--- config.mk ---
export PLATFORM = asap7
export DESIGN_NAME = bscac7_gp_demux_dec_flat
export DESIGN_NICKNAME = d
export VERILOG_FILES = /design/src/rtl/bscac7_gp_demux_dec_if.sv /design/src/rtl/bscac7_gp_demux_dec.sv /design/src/flat_wrapper.sv
export SDC_FILE = /design/constraint.sdc
export NUM_CORES = 1
export LEC_CHECK = 0
export BUFFER_PORTS_ARGS = -buffer_cell BUFx2_ASAP7_75t_R
export CORE_ASPECT_RATIO = 1.4
export CORE_MARGIN = 1.5
export CORE_UTILIZATION = 35
export CORNER = BC
export CTS_BUF_LIST = BUFx8_ASAP7_75t_R BUFx16f_ASAP7_75t_R
export DETAILED_ROUTE_END_ITERATION = 12
export GPL_TIMING_DRIVEN = 1
export PLACE_DENSITY = 0.69
export SLEW_MARGIN = 20
export SYNTH_ARGS = -nofsm -noshare
export SYNTH_HDL_FRONTEND = slang
export SYNTH_SLANG_ARGS = --single-unit
export TNS_END_PERCENT = 10
--- constraint.sdc ---
# times in ps, capacitances in fF
create_clock -name clk -period 150 [get_ports clk]
set_clock_uncertainty 20 [all_clocks]
set_input_delay 22.5 -clock clk [delete_from_list [all_inputs] [get_ports clk]]
set_output_delay 22.5 -clock clk [all_outputs]
set_load 1 [all_outputs]
--- src/rtl/bscac7_gp_demux_dec_if.sv ---
// Receive-side bus for the BSCAC7 Hex7 group decoder: TSV codeword input
// with ready, decoded word output with valid/ready.
interface bscac7_gp_demux_dec_if;
  logic [6:0] tsv_rx;
  logic       tsv_valid;
  logic       resync;
  logic       in_ready;
  logic [5:0] dec_data;
  logic       dec_ctrl;
  logic       dec_valid;
  logic       dec_ready;

  modport master (
    output tsv_rx, tsv_valid, resync, dec_ready,
    input  in_ready, dec_data, dec_ctrl, dec_valid
  );

  modport slave (
    input  tsv_rx, tsv_valid, resync, dec_ready,
    output in_ready, dec_data, dec_ctrl, dec_valid
  );
endinterface

--- src/rtl/bscac7_gp_demux_dec.sv ---
// BSCAC7 Hex7 receive decoder: transition decode, rotating group de-mux,
// 1-deep registered output, sticky crosstalk and overflow flags.
module bscac7_gp_demux_dec #(
  parameter logic [1:0] SEL_INIT  = 2'd0,
  parameter logic [6:0] PREV_INIT = 7'h00
) (
  input  logic                     clk,
  input  logic                     rst_n,
  bscac7_gp_demux_dec_if.slave     bus,
  output logic                     cw_err,
  output logic                     ovf_err,
  input  logic                     err_clr
);

  logic [6:0] prev_q;
  logic [1:0] sel_q;
  logic [5:0] data_q;
  logic       ctrl_q;
  logic       valid_q;

  logic       in_ready;
  logic       accept;
  logic       drop;
  logic [6:0] trans;
  logic [1:0] sel_eff;
  logic [1:0] sel_nxt;
  logic [5:0] data_nxt;
  logic       cw_hit;

  assign in_ready = !valid_q || bus.dec_ready;
  assign accept   = bus.tsv_valid && in_ready && !bus.resync;
  assign drop     = bus.tsv_valid && !in_ready && !bus.resync;
  assign trans    = bus.tsv_rx ^ prev_q;

  // An unreachable select of 3 maps like 0 so the rotation recovers.
  assign sel_eff = (sel_q == 2'd3) ? 2'd0 : sel_q;
  assign sel_nxt = (sel_eff == 2'd2) ? 2'd0 : sel_eff + 2'd1;

  always_comb begin
    int g;
    data_nxt = '0;
    for (int k = 0; k < 3; k++) begin
      g = k + int'(sel_eff);
      if (g >= 3) g = g - 3;
      data_nxt[2*k +: 2] = trans[2*g+1 +: 2];
    end
  end

  // Forbidden pattern: both wires of a group flip in opposite directions.
  always_comb begin
    logic [1:0] p;
    logic [1:0] n;
    cw_hit = 1'b0;
    for (int g = 0; g < 3; g++) begin
      p = prev_q[2*g+1 +: 2];
      n = bus.tsv_rx[2*g+1 +: 2];
      if ((p ^ n) == 2'b11 && (p[0] != p[1])) cw_hit = 1'b1;
    end
  end

  always_ff @(posedge clk or negedge rst_n) begin
    if (!rst_n) begin
      prev_q  <= PREV_INIT;
      sel_q   <= SEL_INIT;
      data_q  <= '0;
      ctrl_q  <= 1'b0;
      valid_q <= 1'b0;
      cw_err  <= 1'b0;
      ovf_err <= 1'b0;
    end else begin
      if (bus.resync) begin
        prev_q <= bus.tsv_rx;
        sel_q  <= SEL_INIT;
      end else if (accept) begin
        prev_q <= bus.tsv_rx;
        sel_q  <= sel_nxt;
      end

      if (accept) begin
        data_q  <= data_nxt;
        ctrl_q  <= trans[0];
        valid_q <= 1'b1;
      end else if (valid_q && bus.dec_ready) begin
        valid_q <= 1'b0;
      end

      if (accept && cw_hit) cw_err <= 1'b1;
      else if (err_clr)     cw_err <= 1'b0;

      if (drop)         ovf_err <= 1'b1;
      else if (err_clr) ovf_err <= 1'b0;
    end
  end

  assign bus.in_ready  = in_ready;
  assign bus.dec_data  = data_q;
  assign bus.dec_ctrl  = ctrl_q;
  assign bus.dec_valid = valid_q;

endmodule
--- src/flat_wrapper.sv ---
// flat-port wrapper written by rule: the top's interface ports become plain ports
module bscac7_gp_demux_dec_flat 
#(
  parameter logic [1:0] SEL_INIT  = 2'd0,
  parameter logic [6:0] PREV_INIT = 7'h00
)
  (clk, rst_n, cw_err, ovf_err, err_clr, bus_tsv_rx, bus_tsv_valid, bus_resync, bus_dec_ready, bus_in_ready, bus_dec_data, bus_dec_ctrl, bus_dec_valid);
  bscac7_gp_demux_dec_if bus_i ();
  input  logic clk;
  input  logic rst_n;
  output logic cw_err;
  output logic ovf_err;
  input  logic err_clr;
  input wire logic [$bits(bus_i.tsv_rx)-1:0] bus_tsv_rx;
  input wire logic [$bits(bus_i.tsv_valid)-1:0] bus_tsv_valid;
  input wire logic [$bits(bus_i.resync)-1:0] bus_resync;
  input wire logic [$bits(bus_i.dec_ready)-1:0] bus_dec_ready;
  output wire logic [$bits(bus_i.in_ready)-1:0] bus_in_ready;
  output wire logic [$bits(bus_i.dec_data)-1:0] bus_dec_data;
  output wire logic [$bits(bus_i.dec_ctrl)-1:0] bus_dec_ctrl;
  output wire logic [$bits(bus_i.dec_valid)-1:0] bus_dec_valid;
  assign bus_i.tsv_rx = bus_tsv_rx;
  assign bus_i.tsv_valid = bus_tsv_valid;
  assign bus_i.resync = bus_resync;
  assign bus_i.dec_ready = bus_dec_ready;
  assign bus_in_ready = bus_i.in_ready;
  assign bus_dec_data = bus_i.dec_data;
  assign bus_dec_ctrl = bus_i.dec_ctrl;
  assign bus_dec_valid = bus_i.dec_valid;
  bscac7_gp_demux_dec #(.SEL_INIT(SEL_INIT), .PREV_INIT(PREV_INIT)) u_core (.clk(clk), .rst_n(rst_n), .bus(bus_i), .cw_err(cw_err), .ovf_err(ovf_err), .err_clr(err_clr));
endmodule
--- asap7_excerpts/config.mk ---
# Excerpt of asap7/config.mk
# A value set with ?= is a default, which the design's own settings replace.
export DONT_USE_CELLS          = *x1p*_ASAP7* *xp*_ASAP7*
export DONT_USE_CELLS          += SDF* ICG*
export MIN_ROUTING_LAYER       ?= M2
export MIN_CLK_ROUTING_LAYER   ?= M4
export MAX_ROUTING_LAYER       ?= M7
--- asap7_excerpts/tech.lef ---
# Excerpt of asap7/lef/asap7_tech_1x_201209.lef
LAYER M2
  TYPE ROUTING ;
  DIRECTION HORIZONTAL ;
  WIDTH 0.018 ;
  PITCH 0.045 0.036 ;
END M2
LAYER M3
  TYPE ROUTING ;
  DIRECTION VERTICAL ;
  PITCH 0.036 ;
  WIDTH 0.018 ;
END M3
LAYER M4
  TYPE ROUTING ;
  DIRECTION HORIZONTAL ;
  PITCH 0.048 ;
  WIDTH 0.024 ;
END M4
LAYER M5
  TYPE ROUTING ;
  DIRECTION VERTICAL ;
  PITCH 0.048 ;
  WIDTH 0.024 ;
END M5
LAYER M6
  TYPE ROUTING ;
  DIRECTION HORIZONTAL ;
  PITCH 0.064 ;
  WIDTH 0.032 ;
END M6
LAYER M7
  TYPE ROUTING ;
  DIRECTION VERTICAL ;
  PITCH 0.064 ;
  WIDTH 0.032 ;
  TYPE ROUTING ;
  DIRECTION VERTICAL ;
END M7
# Excerpt of asap7/lef/asap7sc7p5t_28_R_1x_220121a.lef
SITE asap7sc7p5t
  CLASS CORE ;
  SIZE 0.054 BY 0.270 ;
END asap7sc7p5t
--- asap7_excerpts/setRC.tcl ---
# Excerpt of asap7/setRC.tcl
# kohm/um and fF/um, for estimates until the routed wires are extracted.
set_layer_rc -layer M2 -resistance 4.62311E-02 -capacitance 1.84542E-01
set_layer_rc -layer M3 -resistance 3.63251E-02 -capacitance 1.53955E-01
set_layer_rc -layer M4 -resistance 2.03083E-02 -capacitance 1.89434E-01
set_layer_rc -layer M5 -resistance 1.93005E-02 -capacitance 1.71593E-01
set_layer_rc -layer M6 -resistance 1.18619E-02 -capacitance 1.76146E-01
set_layer_rc -layer M7 -resistance 1.25311E-02 -capacitance 1.47030E-01
set_wire_rc -signal -resistance 3.23151E-02 -capacitance 1.73323E-01
set_wire_rc -clock -resistance 5.13971E-02 -capacitance 1.44549E-01
--- asap7_excerpts/cells.lib ---
/* Parts of the Liberty data used for synthesis and timing (excerpt, values as in the source).
   Cells: for some kinds of gate, the type with the most total area after synthesis of the first
   run. It also covers part of the worst setup path after synthesis of the first run. Some of that
   path's arcs have their delay table, with only the index points near the path's slews and loads.
   Of an arc's conditions, only those that set its delay on the path are kept. Further tables are
   examples, with their first few index points only. All files have the units and conditions of the
   first. Other cells, attributes and tables are omitted. */
/* asap7/lib/NLDM/asap7sc7p5t_AO_RVT_FF_nldm_211120.lib.gz */
library (asap7sc7p5t_AO_RVT_FF_nldm_211120) {
  delay_model : table_lookup;
  capacitive_load_unit (1,ff);
  leakage_power_unit : "1pW";
  time_unit : "1ps";
  voltage_unit : "1V";
  nom_temperature : 0;
  nom_voltage : 0.77;
  operating_conditions (PVT_0P77V_0C) {
    process : 1;
    temperature : 0;
    voltage : 0.77;
  }
  lu_table_template (delay_template_7x7_x1) {
    variable_1 : input_net_transition;
    variable_2 : total_output_net_capacitance;
  }
  cell (AO21x1_ASAP7_75t_R) {
    area : 0.08748;
    leakage_power () {
      value : 82.0151;
    }
    pin (Y) {
      direction : output;
      function : "(A1 * A2) + (B)";
    }
    pin (A1) {
      direction : input;
      capacitance : 0.620008;
      rise_capacitance : 0.620008;
      fall_capacitance : 0.611597;
    }
    pin (A2) {
      direction : input;
      capacitance : 0.634173;
      rise_capacitance : 0.634173;
      fall_capacitance : 0.634001;
    }
    pin (B) {
      direction : input;
      capacitance : 0.634463;
      rise_capacitance : 0.626818;
      fall_capacitance : 0.634463;
    }
  }
  cell (AOI22x1_ASAP7_75t_R) {
    area : 0.1458;
    pin (Y) {
      direction : output;
      function : "(!A1 * !B1) + (!A1 * !B2) + (!A2 * !B1) + (!A2 * !B2)";
      timing () {
        related_pin : "B2";
        timing_sense : negative_unate;
        timing_type : combinational;
        when : "(!A1 * A2 * B1)";
        cell_rise (delay_template_7x7_x1) {
          index_1 ("5, 10, 20");
          index_2 ("0.72, 1.44");
          values ( \
            "8.82353, 10.7459", \
            "9.95373, 11.8858", \
            "11.7373, 13.9748" \
          );
        }
      }
    }
    pin (A1) {
      direction : input;
      capacitance : 1.19891;
      rise_capacitance : 1.19891;
      fall_capacitance : 1.18192;
    }
    pin (A2) {
      direction : input;
      capacitance : 1.33496;
      rise_capacitance : 1.33496;
      fall_capacitance : 1.33453;
    }
    pin (B1) {
      direction : input;
      capacitance : 1.10319;
      rise_capacitance : 1.10246;
      fall_capacitance : 1.10319;
    }
    pin (B2) {
      direction : input;
      capacitance : 1.24856;
      rise_capacitance : 1.23395;
      fall_capacitance : 1.24856;
    }
  }
}
/* asap7/lib/NLDM/asap7sc7p5t_INVBUF_RVT_FF_nldm_220122.lib.gz */
library (asap7sc7p5t_INVBUF_RVT_FF_nldm_211120) {
  lu_table_template (delay_template_7x7_x1) {
    variable_1 : input_net_transition;
    variable_2 : total_output_net_capacitance;
  }
  cell (INVx1_ASAP7_75t_R) {
    area : 0.04374;
    leakage_power () {
      value : 32.6162;
    }
    pin (Y) {
      direction : output;
      function : "!A";
      timing () {
        related_pin : "A";
        timing_sense : negative_unate;
        timing_type : combinational;
        cell_fall (delay_template_7x7_x1) {
          index_1 ("10, 20");
          index_2 ("0.72, 1.44");
          values ( \
            "5.91043, 7.93671", \
            "7.4414, 10.1602" \
          );
        }
      }
    }
    pin (A) {
      direction : input;
      capacitance : 0.683716;
      rise_capacitance : 0.683678;
      fall_capacitance : 0.683716;
    }
  }
}
/* asap7/lib/NLDM/asap7sc7p5t_OA_RVT_FF_nldm_211120.lib.gz */
library (asap7sc7p5t_OA_RVT_FF_nldm_211120) {
  lu_table_template (delay_template_7x7_x1) {
    variable_1 : input_net_transition;
    variable_2 : total_output_net_capacitance;
  }
  cell (OA211x2_ASAP7_75t_R) {
    area : 0.11664;
    pin (Y) {
      direction : output;
      function : "(A1 * B * C) + (A2 * B * C)";
      timing () {
        related_pin : "C";
        timing_sense : positive_unate;
        timing_type : combinational;
        when : "(A1 * A2 * B)";
        cell_fall (delay_template_7x7_x1) {
          index_1 ("5, 10, 20");
          index_2 ("1.44, 2.88");
          values ( \
            "27.1437, 30.0481", \
            "28.6706, 31.5883", \
            "31.9513, 34.8739" \
          );
        }
      }
    }
    pin (A1) {
      direction : input;
      capacitance : 0.541166;
      rise_capacitance : 0.536639;
      fall_capacitance : 0.541166;
    }
    pin (A2) {
      direction : input;
      capacitance : 0.570419;
      rise_capacitance : 0.570067;
      fall_capacitance : 0.570419;
    }
    pin (B) {
      direction : input;
      capacitance : 0.437017;
      rise_capacitance : 0.437017;
      fall_capacitance : 0.430291;
    }
    pin (C) {
      direction : input;
      capacitance : 0.447261;
      rise_capacitance : 0.447261;
      fall_capacitance : 0.439142;
    }
  }
}
/* asap7/lib/NLDM/asap7sc7p5t_SIMPLE_RVT_FF_nldm_211120.lib.gz */
library (asap7sc7p5t_SIMPLE_RVT_FF_nldm_250407) {
  cell (NOR2x1_ASAP7_75t_R) {
    area : 0.08748;
    cell_leakage_power : 45.8729;
    leakage_power () {
      value : 45.8729;
    }
    pin (Y) {
      direction : output;
      function : "(!A * !B)";
    }
    pin (A) {
      direction : input;
      capacitance : 1.08944;
      rise_capacitance : 1.05275;
      fall_capacitance : 1.08944;
    }
    pin (B) {
      direction : input;
      capacitance : 1.10419;
      rise_capacitance : 1.10419;
      fall_capacitance : 1.10223;
    }
  }
  cell (XNOR2x2_ASAP7_75t_R) {
    area : 0.16038;
    cell_leakage_power : 154.365;
    leakage_power () {
      value : 154.365;
    }
    pin (Y) {
      direction : output;
      function : "(A * B) + (!A * !B)";
    }
    pin (A) {
      direction : input;
      capacitance : 1.08224;
      rise_capacitance : 1.07583;
      fall_capacitance : 1.08224;
    }
    pin (B) {
      direction : input;
      capacitance : 1.01434;
      rise_capacitance : 1.01434;
      fall_capacitance : 0.918217;
    }
  }
}
/* asap7/lib/NLDM/asap7sc7p5t_SEQ_RVT_FF_nldm_220123.lib */
library (asap7sc7p5t_SEQ_RVT_FF_nldm_220123) {
  lu_table_template (delay_template_7x7) {
    variable_1 : input_net_transition;
    variable_2 : total_output_net_capacitance;
  }
  power_lut_template (passive_power_template_7x1) {
    variable_1 : input_transition_time;
  }
  cell (DFFASRHQNx1_ASAP7_75t_R) {
    area : 0.37908;
    leakage_power () {
      value : 190.671;
    }
    pin (QN) {
      direction : output;
      function : "IQN";
      timing () {
        related_pin : "CLK";
        timing_sense : non_unate;
        timing_type : rising_edge;
        cell_fall (delay_template_7x7) {
          index_1 ("5, 10, 20");
          index_2 ("2.88, 5.76, 11.52");
          values ( \
            "46.7566, 56.3899, 71.9257", \
            "48.2945, 57.9249, 73.4601", \
            "51.0991, 60.73, 76.2625" \
          );
        }
      }
    }
    pin (CLK) {
      direction : input;
      capacitance : 0.503152;
      rise_capacitance : 0.503152;
      fall_capacitance : 0.502958;
      internal_power () {
        when : "(!D * !RESETN * !SETN * !QN)";
        rise_power (passive_power_template_7x1) {
          index_1 ("5, 10, 20");
          values ( \
            "0.3345, 0.32966, 0.324972" \
          );
        }
      }
    }
    pin (D) {
      direction : input;
      capacitance : 0.623429;
      rise_capacitance : 0.623429;
      fall_capacitance : 0.620511;
    }
    pin (RESETN) {
      direction : input;
      capacitance : 0.802909;
      rise_capacitance : 0.802909;
      fall_capacitance : 0.800303;
    }
    pin (SETN) {
      direction : input;
      capacitance : 1.16446;
      rise_capacitance : 1.16211;
      fall_capacitance : 1.16446;
    }
    ff (IQN,IQNN) {
      clear : "!SETN";
      clocked_on : "CLK";
      next_state : "!D";
      preset : "!RESETN";
    }
  }
}
### Use of the excerpt's cells after synthesis of the first run

Cells by type:

| library cell | number | area of all instances (µm²) |
|---|---|---|
| DFFASRHQNx1 | 19 | 7.203 |
| AO21x1 | 17 | 1.487 |
| INVx1 | 32 | 1.400 |
| XNOR2x2 | 6 | 0.962 |
| NOR2x1 | 8 | 0.700 |
| AOI22x1 | 4 | 0.583 |
| OA211x2 | 4 | 0.467 |
| types not in the excerpt (21) | 42 | 4.549 |
| all cells | 132 | 17.350 |

### Cell delays on the worst setup path before layout of the first run

OpenSTA, ideal clock, no wires.

| launch | value |
|---|---|
| path kind | register to register |
| clock arrival at the launching flip-flop | 0.0 ps |

Arc by arc:

| library cell | timing arc | edges | slew at the input (ps) | fanout | load capacitance (fF) | cell delay (ps) |
|---|---|---|---|---|---|---|
| DFFASRHQNx1 | CLK -> QN | rise -> fall | 0.0 | 4 | 3.46 | 47.2 |
| XNOR2x2 | A -> Y | fall -> rise | 29.6 | 4 | 2.93 | 27.7 |
| INVx1 | A -> Y | rise -> fall | 13.6 | 1 | 0.65 | 6.2 |
| OR3x1 | C -> Y | fall -> fall | 6.9 | 1 | 0.44 | 19.1 |
| OA211x2 | C -> Y | fall -> fall | 7.4 | 1 | 1.25 | 27.5 |
| AOI22x1 | B2 -> Y | fall -> rise | 10.8 | 1 | 0.62 | 9.8 |

| end of the path | value |
|---|---|
| arrival | 137.4 ps |
| data required time | 114.6 ps |
| slack | -22.8 ps |

==> PnR_summary.wiki, run 1 <==
{| class="wikitable"
! Metric !! Value
|-
| Count of final max-slew check failures || 0
|-
| Setup-failing EPs final || 18
|-
| Global-route wire length before repair || 554 um
|-
| Count of maximum capacitance violations || 0
|-
| Sequential share of the synthesized area || 41.5%
|-
| Count of inserted antenna diode cells || 0
|-
| Clock latency of the later-clocked register in the worst-skew pair || 34 ps
|-
| Number of nets still failing antenna checks after routing || 0
|-
| Number of cells in the design after placement || 250
|-
| Cells traversed along the worst timing path || NOR2x2 > OR3x2 > BUFx6f > NAND2x2 > OA21x2
|-
| Number of inserted filler cells in the final layout || 232
|-
| I/O pin count || 24
|-
| Final design area excluding fillers || 25.5 um2
|-
| Netlist area before placement || 17.4 um2
|-
| Total negative slack for setup checks || -293 ps
|-
| Status || finished with violations
|-
| DRC violation count after routing || 0
|-
| Kind of start point of the critical path || flip-flop
|-
| Data required time at the worst endpoint || 150 ps
|-
| Horizontal extent of the die || 8.95 um
|-
| IR drop worst, VDD || 12.2 mV
|-
| Biggest area contributors in the synthesized netlist || DFFASRHQNx1_ASAP7_75t_R, AO21x1_ASAP7_75t_R, INVx1_ASAP7_75t_R
|-
| Data arrival time at the worst-slack endpoint || 171 ps
|-
| Final cycle utilization of the critical path || 114%
|-
| Core area || 47.7 um2
|-
| Mapped Avg Cell Area || 0.131 um2
|-
| Power density of the placed cells || 23900 nW/um2
|-
| Clock root buffer || BUFx8_ASAP7_75t_R
|-
| Transition at the pin with the smallest max-transition slack || 62.6 ps
|-
| Crit path buffers/inverters || 1
|-
| Sum of routed wire length over all layers || 334 um
|-
| Setup repair after global routing missed its margin || true
|-
| Worst Path Class, Setup || reg2reg
|-
| Wire length on M4 || 22 um
|-
| Placed Instance Area || 22.9 um2
|-
| Primary FF master, synth || DFFASRHQNx1_ASAP7_75t_R
|-
| Post-synthesis cell count || 132
|-
| Final critical-path required period || 170 ps
|-
| CP peak stage delay || 49 ps
|-
| Yosys reg bits || 19
|-
| Final hold violations || 0
|-
| Row count || 30
|-
| Final #Nets || 231
|-
| Most frequent cells after synthesis || INVx1_ASAP7_75t_R, DFFASRHQNx1_ASAP7_75t_R, AO21x1_ASAP7_75t_R, NOR2x1_ASAP7_75t_R
|-
| Endpoint kind of the worst setup timing path || flip-flop
|-
| Count of routing violations after the opening detailed-route iteration || 34
|-
| Port Buffers || 23
|-
| Number of standard cells in the layout, taps in and fillers out || 277
|-
| Largest delay share family, worst path || simple AND/OR/NAND/NOR gates
|-
| Post-synthesis cell type with the largest combined area || DFFASRHQNx1_ASAP7_75t_R
|-
| Least setup slack across all paths after layout || -20.4 ps
|-
| Final HPWL DP || 255 um
|-
| Ratio of cells with drive above 1 in the final layout || 43.8%
|-
| Sum of overflow across all layers after global routing || 0
|-
| Distinct cell type count after synthesis || 28
|-
| Sink Count || 19
|-
| Total number of yosys warnings || 1
|-
| Critical-path top delay cell || DFFASRHQNx1_ASAP7_75t_R
|-
| Area share of the largest cell type after synthesis || 41.5%
|-
| Headroom to the max-slew limit || 80.4%
|-
| Aggregate global-route resource usage || 4.26%
|-
| Initial standard-cell utilization of the core || 36.4%
|-
| Final Wtd Congestion || 0.491
|-
| TritonRoute pass-1 iters || 3
|-
| Detail Route M3 WL || 172 um
|-
| Inserted Clock Buffers || 3
|-
| Area growth from synthesis to layout || 47.1%
|-
| Die Height || 11.3 um
|-
| DR WL/cell || 1.21 um
|-
| Static Leakage || 13.6 nW
|-
| Async set or reset register ratio after synthesis || 100%
|-
| Failing checks || setup timing
|-
| TritonCTS clock tree || built
|-
| Vias in the first global route || 1364
|-
| Worst Path Max Fanout || 4
|-
| Clock Path Buffers || 2
|-
| Fmax || 5870 MHz
|-
| Worst min-delay path class || in2reg
|-
| CTS clock-pin slew for the worst setup and hold paths || 11 ps
|-
| Pin count of the biggest net entering global routing || 20
|-
| Total Power || 0.610 mW
|-
| Number of vias after detailed routing || 1391
|-
| Vias/cell || 5.02
|-
| Most instantiated library cell after synthesis || INVx1_ASAP7_75t_R
|-
| Overall die area || 101 um2
|-
| Htree depth || 1
|-
| Routed length on M2 || 116 um
|}
## per-layer routing
metal / GRT usage, % / part of all wire, % / vias to the layer above
M3: 9.20 / 51 / 64
M4: 1.44 / 6.6 / 18
M2: 7.92 / 35 / 734
M7: 0 / 0 / -
M6: 0 / 0 / 0
M5: 2.09 / 6.6 / 0
M1: - / - / 575
## where the power goes
| part | internal [mW] | total [mW] | switching, mW |
|---|---|---|---|
| sequential | 0.195 | 0.220 | 0.0245 |
| clock | 0.0922 | 0.153 | 0.0612 |
| combinational | 0.134 | 0.237 | 0.102 |
| total | 0.422 | 0.610 | 0.188 |
## state kept, by name, summed over array words and instances (netlist names)
register,flops
u_core.prev_q,7
u_core.bus.dec_data,6
u_core.sel_q,2
u_core.bus.dec_ctrl,1
u_core.bus.dec_valid,1
u_core.cw_err,1
u_core.ovf_err,1
## placed cells by master (no fill, tap or decap), drive strengths merged, types with 2 or more instances in the layout
cell type  count
BUF           71
INV           34
DFFASRHQN     19
TIEHI         19
AO21          17
NOR2           9
XNOR2          6
AND4           6
NAND2          5
OR3            5
OA211          4
AOI22          4
XOR2           3
AND2           2
OA21           2
OR2            2
AOI21          2
AND3           2
## final timing paths
check                      cells past startpoint                     end                    from  slack (ps)
max reg2reg                                    5  u_core.bus.dec_data[1]    u_core.bus.dec_valid         -20
min in group asynchronous                      4           u_core.cw_err                   rst_n          10
max in group asynchronous                      4  u_core.bus.dec_data[1]                   rst_n          86
min reg2reg                                    1  u_core.bus.dec_data[2]  u_core.bus.dec_data[2]          19
max                                            5  u_core.bus.dec_data[1]    u_core.bus.dec_valid         -20
min                                            4    u_core.bus.dec_valid           bus_dec_ready           7
## final cells by class
class	count	area [um2]	share of cell area, %
clock buffers	3	0.525	2.06
clock inverters	1	0.0437	0.171
inverters	33	1.47	5.77
multi-input cells	74	8.11	31.8
flip-flops and latches	19	7.20	28.2
well taps	60	1.75	6.86
tie cells	19	0.831	3.26
repair buffers	68	5.58	21.9
## through the flow
| step | setup WS, ps | hold slack [ps] | utilization, % |
|---|---|---|---|
| 2_1_floorplan | -20.1 | -14.4 | - |
| 3_3_place_gp | -21.5 | 11.5 | 48.0 |
| 3_5_place_dp | -23.8 | 12.1 | 48.0 |
| 4_1_cts | -20.7 | 4.69 | 53.2 |
| 5_1_grt | -24.0 | 5.95 | 53.5 |
| 6_report | -20.4 | 6.54 | 53.5 |
## cell families after synthesis
| kind of cell | Yosys count | synth area share [%] |
|---|---|---|
| compound gates | 33 | 20.3 |
| xor+xnor | 9 | 8.32 |
| buf+inv | 38 | 12.6 |
| flops | 19 | 41.5 |
| other cells | 1 | 0.252 |
| simple gates | 32 | 17.1 |
## worst reg2reg max path, delay by kind of cell, from the launching register on
family          cells  stage delay (ps)
simple gates        3               56
flops               1               49
buf+inv             1               17
compound gates      1               16
## what timing repair did
action | CTS | global route
hold buffers | 20 | 0
gates resized for setup | 2 | 4
endpoints found under the setup margin | 18 | 20
pin swaps | 4 | 2
setup buffers | 3 | 0
endpoints found under the hold margin | 30 | 0
No activity file was read; power rests on OpenSTA's default activity.
==> run 2, diff against run 1 <==
- CORE_UTILIZATION: 35 -> 50
- PLACE_DENSITY: 0.69 -> 0.88
==> run 2 against run 1 <==
The flow still finishes with violations (setup timing); sequential power is essentially flat; maximum frequency decreased by 0.29%; register-to-register slack about the same; critical path type unchanged.
==> PnR_summary.wiki, run 2 (synthesized netlist as in run 1, its figures left out) <==
{| class="wikitable"
! Metric !! Value
|-
| Status || finished with violations
|-
| Failing checks || setup timing
|-
| Kind of start point of the critical path || flip-flop
|-
| Vias/cell || 5.40
|-
| Most frequent cells in the layout || BUFx2_ASAP7_75t_R, INVx1_ASAP7_75t_R, BUFx3_ASAP7_75t_R
|-
| Most common cell after layout, fill and taps aside || BUFx2_ASAP7_75t_R
|-
| Critical-path top delay cell || DFFASRHQNx1_ASAP7_75t_R
|-
| Worst Path Max Fanout || 4
|-
| Setup-failing EPs final || 18
|-
| TritonCTS clock tree || built
|-
| Endpoint kind of the worst setup timing path || flip-flop
|-
| IR drop worst, VDD || 12.0 mV
|-
| Htree depth || 1
|-
| Number of cells in the design after placement || 237
|-
| Total Power || 0.626 mW
|-
| Port Buffers || 23
|-
| Aggregate global-route resource usage || 6.28%
|-
| Hold Crit Endpoint || u_core.sel_q[0]
|-
| Reg2reg end || u_core.bus.dec_data[1]
|-
| Final design area excluding fillers || 25.5 um2
|-
| DR WL/cell || 1.44 um
|-
| Worst min-delay path class || in2reg
|-
| Headroom to the max-slew limit || 81.2%
|-
| I/O pin count || 24
|-
| Final hold violations || 0
|-
| Overall die area || 79.5 um2
|-
| Data arrival time at the worst-slack endpoint || 172 ps
|-
| Final cycle utilization of the critical path || 114%
|-
| Final HPWL DP || 273 um
|-
| Vias in the first global route || 1458
|-
| Final critical-path required period || 171 ps
|-
| Clock Path Buffers || 2
|-
| Global-route wire length before repair || 640 um
|-
| Area growth from synthesis to layout || 47.0%
|-
| Post-layout utilization of the core || 76.9%
|-
| Count of final max-slew check failures || 0
|-
| Pin count of the biggest net entering global routing || 20
|-
| Clock root buffer || BUFx8_ASAP7_75t_R
|-
| Row count || 25
|-
| Most flop-heavy register || u_core.prev_q
|-
| DRC violation count after routing || 0
|-
| Register-to-register setup slack || -21 ps
|-
| TritonRoute pass-1 iters || 2
|-
| Core area || 33.2 um2
|-
| Setup repair after global routing missed its margin || true
|-
| Data required time at the worst endpoint || 151 ps
|-
| CP peak stage delay || 49 ps
|-
| CTS clock-pin slew for the worst setup and hold paths || 12 ps
|-
| Logic depth of the worst register-to-register path || 5
|-
| Placed Instance Area || 22.4 um2
|-
| Number of vias after detailed routing || 1457
|-
| Number of nets still failing antenna checks after routing || 0
|-
| Worst Path Class, Setup || reg2reg
|-
| Horizontal extent of the die || 7.98 um
|-
| Final Wtd Congestion || 0.496
|-
| Transition at the pin with the smallest max-transition slack || 60.2 ps
|-
| Clock latency of the later-clocked register in the worst-skew pair || 34 ps
|-
| Least setup slack across all paths after layout || -20.9 ps
|-
| Final #Nets || 234
|-
| Number of inserted filler cells in the final layout || 130
|-
| Source of the worst register-to-register timing path || u_core.bus.dec_valid
|-
| Sum of routed wire length over all layers || 389 um
|-
| Inserted Clock Buffers || 3
|-
| Cells traversed along the worst timing path || NOR2x2 > OR3x2 > BUFx6f > NAND2x1 > OA21x2
|-
| Initial standard-cell utilization of the core || 52.3%
|-
| Count of maximum capacitance violations || 0
|-
| Worst slack after detailed placement || -22.8 ps
|-
| Count of routing violations after the opening detailed-route iteration || 15
|-
| Sink Count || 19
|-
| Die Height || 9.97 um
|-
| Crit path buffers/inverters || 1
|-
| Count of inserted antenna diode cells || 0
|-
| Sum of overflow across all layers after global routing || 0
|-
| Worst Hold Depth || 4
|-
| Largest delay share family, worst path || simple AND/OR/NAND/NOR gates
|-
| Fmax || 5850 MHz
|-
| Number of standard cells in the layout, taps in and fillers out || 270
|-
| Flip-flop count of the largest register after layout || 7
|-
| Ratio of cells with drive above 1 in the final layout || 45.0%
|-
| Hold wc startpoint || bus_resync
|-
| Static Leakage || 14.0 nW
|-
| Power density of the placed cells || 24600 nW/um2
|}
run 2: changes by cell type in the layout (fill, tap and decap cells not counted), moves of 2 or more:
cell                previous run  this run
INVx2_ASAP7_75t_R              0         2
BUFx2_ASAP7_75t_R             41        43
INVx1_ASAP7_75t_R             33        31
BUFx6f_ASAP7_75t_R             4         6
run 2: what timing repair did:
item | 4_1_cts | 5_1_grt
hold endpoints to repair | 29 | 0
hold buffers | 21 | 0
pin swaps | 9 | 2
gates resized for setup | 5 | 1
setup buffers | 8 | 0
setup endpoints to repair | 18 | 19
run 2: area by class of cell:
type | instances | area (um2) | area share, %
Tap cell | 50 | 1.46 | 5.72
Multi-Input combinational cell | 74 | 8.00 | 31.4
Timing Repair Buffer | 71 | 5.93 | 23.3
Clock buffer | 3 | 0.525 | 2.06
Inverter | 33 | 1.49 | 5.83
Clock inverter | 1 | 0.0583 | 0.229
Sequential cell | 19 | 7.20 | 28.2
Tie cell | 19 | 0.831 | 3.26
run 2: how the worst max path moves through the flow:
stage / endpoint / cells after the start / slack (ps) / from
after global placement: u_core.bus.dec_data[5] / 5 / -19 / u_core.bus.dec_valid
final: u_core.bus.dec_data[1] / 5 / -21 / u_core.bus.dec_valid
after CTS: u_core.bus.dec_data[1] / 5 / -18 / u_core.bus.dec_valid
after detailed placement: u_core.bus.dec_data[5] / 5 / -23 / u_core.bus.dec_valid
after global routing: u_core.bus.dec_data[1] / 5 / -24 / u_core.bus.dec_valid
after floorplan: u_core.bus.dec_data[5] / 5 / -20 / u_core.prev_q[6]
run 2: metal layers:
| layer | GRT usage, % | part of all wire [%] | up-vias | wire (um) |
|---|---|---|---|---|
| M7 | 0 | 0 | - | 0 |
| M6 | 0 | 0 | 0 | 0 |
| M5 | 2.43 | 4.9 | 0 | 19 |
| M4 | 1.30 | 7.5 | 18 | 29 |
| M3 | 14.2 | 56 | 95 | 217 |
| M2 | 12.1 | 31 | 763 | 122 |
| M1 | - | - | 581 | - |
run 2: power breakdown:
part	switching, mW	internal (mW)
Sequential	0.0232	0.195
Clock	0.0651	0.0929
Combinational	0.110	0.140
run 2: stage by stage:
stage	TNS [ps]	hold WS (ps)
floorplan	-226	-14.4
global placement	-201	11.4
detailed placement	-241	11.6
CTS	-245	0.253
global route	-363	1.87
finish	-296	0.741
run 2: worst reg2reg max path, stage delays in order, from the launching register on:
cell	delay [ps]
DFFASRHQNx1_ASAP7_75t_R	49
NOR2x2_ASAP7_75t_R	14
OR3x2_ASAP7_75t_R	32
BUFx6f_ASAP7_75t_R	18
NAND2x1_ASAP7_75t_R	8
OA21x2_ASAP7_75t_R	17
==> run 3, diff against run 2 <==
- CTS_CLUSTER_SIZE: not set -> 10
- SKIP_CTS_REPAIR_TIMING: not set -> 1
==> run 3 against run 2 <==
The run ends with hold timing, setup timing unresolved; routed wire length down 2.8%; maximum frequency about the same; first-iteration DRC count is 130% higher; sequential share of layout area is 0.48 points higher; flip-flop and latch count unchanged; cell area is 1.7% lower; combinational power down 2%; die area unchanged; sequential power about the same; largest cell class unchanged; highest routed layer unchanged.
==> PnR_summary.wiki, run 3 (synthesized netlist as in run 1, its figures left out) <==
{| class="wikitable"
! Metric !! Value
|-
| Critical-path top delay cell || DFFASRHQNx1_ASAP7_75t_R
|-
| Cells traversed along the worst timing path || NOR2x2 > OR3x2 > BUFx6f > NAND2x1 > OA21x2
|-
| DR WL/cell || 1.43 um
|-
| I/O pin count || 24
|-
| Tightest hold margin || -1.39 ps
|-
| Sum of routed wire length over all layers || 378 um
|-
| Worst min-delay path class || in2async
|-
| Data required time at the worst endpoint || 151 ps
|-
| Final HPWL DP || 273 um
|-
| Worst Path Class, Setup || reg2reg
|-
| Total negative slack for setup checks || -285 ps
|-
| Global-route wire length before repair || 544 um
|-
| Least setup slack across all paths after layout || -20.8 ps
|-
| Count of routing violations after the opening detailed-route iteration || 34
|-
| Static Leakage || 13.6 nW
|-
| Combinational Power Share || 39.3%
|-
| IR drop worst, VDD || 14.1 mV
|-
| Clock Path Buffers || 2
|-
| Worst Path Max Fanout || 5
|-
| Horizontal extent of the die || 7.98 um
|-
| Aggregate global-route resource usage || 5.30%
|-
| Vias in the first global route || 1291
|-
| Kind of start point of the critical path || flip-flop
|-
| TritonCTS clock tree || built
|-
| CTS clock-pin slew for the worst setup and hold paths || 12 ps
|-
| Initial standard-cell utilization of the core || 52.3%
|-
| Sink Count || 19
|-
| Net Sw Frac || 31.6%
|-
| Portion of total power attributed to sequential cells || 35.2%
|-
| Final hold violations || 12
|-
| Final cycle utilization of the critical path || 114%
|-
| Count of final max-slew check failures || 0
|-
| Transition at the pin with the smallest max-transition slack || 60.2 ps
|-
| Internal power contribution || 0.424 mW
|-
| Reg2reg end || u_core.bus.dec_data[1]
|-
| Die Height || 9.97 um
|-
| Status || finished with violations
|-
| Fmax || 5850 MHz
|-
| Most common cell after layout, fill and taps aside || BUFx2_ASAP7_75t_R
|-
| Count of inserted antenna diode cells || 0
|-
| Overall die area || 79.5 um2
|-
| Register-to-register setup slack || -21 ps
|-
| Ratio of cells with drive above 1 in the final layout || 43.3%
|-
| Vias/cell || 5.33
|-
| Failing checks || hold timing, setup timing
|-
| Endpoint kind of the worst setup timing path || flip-flop
|-
| Number of nets still failing antenna checks after routing || 0
|-
| Port Buffers || 23
|-
| Number of vias after detailed routing || 1413
|-
| DRC violation count after routing || 0
|-
| Sum of overflow across all layers after global routing || 0
|-
| Count of maximum capacitance violations || 0
|-
| TritonRoute pass-1 iters || 4
|-
| Final #Nets || 229
|-
| Core area || 33.2 um2
|-
| Clock root buffer || BUFx8_ASAP7_75t_R
|-
| Area growth from synthesis to layout || 44.5%
|-
| Switching power total || 0.196 mW
|-
| Routed length on M2 || 124 um
|-
| Headroom to the max-slew limit || 81.2%
|-
| Pin count of the biggest net entering global routing || 20
|-
| Htree depth || 1
|-
| Clk network pwr share || 25.5%
|-
| Final critical-path required period || 171 ps
|-
| Flip-flop count of the largest register after layout || 7
|-
| Most frequent cells in the layout || BUFx2_ASAP7_75t_R, INVx1_ASAP7_75t_R, BUFx3_ASAP7_75t_R, DFFASRHQNx1_ASAP7_75t_R, TIEHIx1_ASAP7_75t_R
|-
| Post-layout utilization of the core || 75.6%
|-
| Setup-failing EPs final || 18
|-
| Source of the worst register-to-register timing path || u_core.bus.dec_valid
|-
| Row count || 25
|-
| Most flop-heavy register || u_core.prev_q
|-
| Detail Route M3 WL || 211 um
|-
| Logic depth of the worst register-to-register path || 5
|-
| Power density of the placed cells || 24700 nW/um2
|-
| Setup repair after global routing missed its margin || true
|-
| Final Wtd Congestion || 0.496
|-
| CP peak stage delay || 49 ps
|-
| Wire length on M4 || 25 um
|-
| Clock latency of the later-clocked register in the worst-skew pair || 34 ps
|-
| Data arrival time at the worst-slack endpoint || 171 ps
|-
| Inserted Clock Buffers || 3
|}
## run 3: changes by cell type in the layout (fill, tap and decap cells not counted)
cell / delta
INVx2_ASAP7_75t_R: -1
BUFx3_ASAP7_75t_R: -3
BUFx2_ASAP7_75t_R: -2
INVx1_ASAP7_75t_R: +1
## run 3: per-layer routing
| metal | GRT usage (%) | vias to the layer above | share of wire (%) |
|---|---|---|---|
| M4 | 1.63 | 16 | 6.6 |
| M6 | 0 | 0 | 0 |
| M7 | 0 | - | 0 |
| M2 | 9.87 | 744 | 33 |
| M5 | 2.33 | 0 | 4.2 |
| M3 | 11.6 | 82 | 56 |
| M1 | - | 571 | - |
## run 3: cell type report
cell class | count | area [um2]
Tap cell | 50 | 1.46
Clock buffer | 3 | 0.525
Inverter | 33 | 1.47
Clock inverter | 1 | 0.0583
Multi-Input combinational cell | 74 | 8.00
Tie cell | 19 | 0.831
Sequential cell | 19 | 7.20
Timing Repair Buffer | 66 | 5.53
Fill cell | 136 | 8.09
## run 3: per-stage QoR
stage                     total power [mW]  hold WS, ps  std cells  instance area (um2)  worst slack (ps)
final                                0.620        -1.39        265                 25.1             -20.8
after global routing                 0.638        0.380        265                 25.1             -25.1
after CTS                            0.598        -23.2        241                 23.0             -24.5
after detailed placement             0.442         11.6        237                 22.4             -22.8
after global placement               0.436         11.4        237                 22.4             -19.5
after floorplan                      0.368        -14.4        150                 18.1             -20.1
## run 3: how the worst max path moves through the flow
stage / from / cells past startpoint / slack [ps] / end
after floorplan: u_core.prev_q[6] / 5 / -20 / u_core.bus.dec_data[5]
after CTS: u_core.bus.dec_valid / 5 / -25 / u_core.bus.dec_data[5]
after global placement: u_core.bus.dec_valid / 5 / -19 / u_core.bus.dec_data[5]
final: u_core.bus.dec_valid / 5 / -21 / u_core.bus.dec_data[1]
after detailed placement: u_core.bus.dec_valid / 5 / -23 / u_core.bus.dec_data[5]
after global routing: u_core.bus.dec_valid / 5 / -25 / u_core.bus.dec_data[1]
## run 3: power by group through the flow
stage / registers [mW] / clock network [mW] / logic, mW
2_1_floorplan: 0.221 / 0 / 0.147
3_3_place_gp: 0.220 / 0 / 0.216
3_5_place_dp: 0.221 / 0 / 0.221
4_1_cts: 0.218 / 0.158 / 0.222
5_1_grt: 0.221 / 0.163 / 0.254
6_report: 0.218 / 0.158 / 0.244
## run 3: worst max-delay path: cells and delay by family, from the launching register on
kind	cells	cell delay, ps
AOI/OAI and AO/OA	1	17
DFF	1	49
and+or+nand+nor	3	53
buffers and inverters	1	17
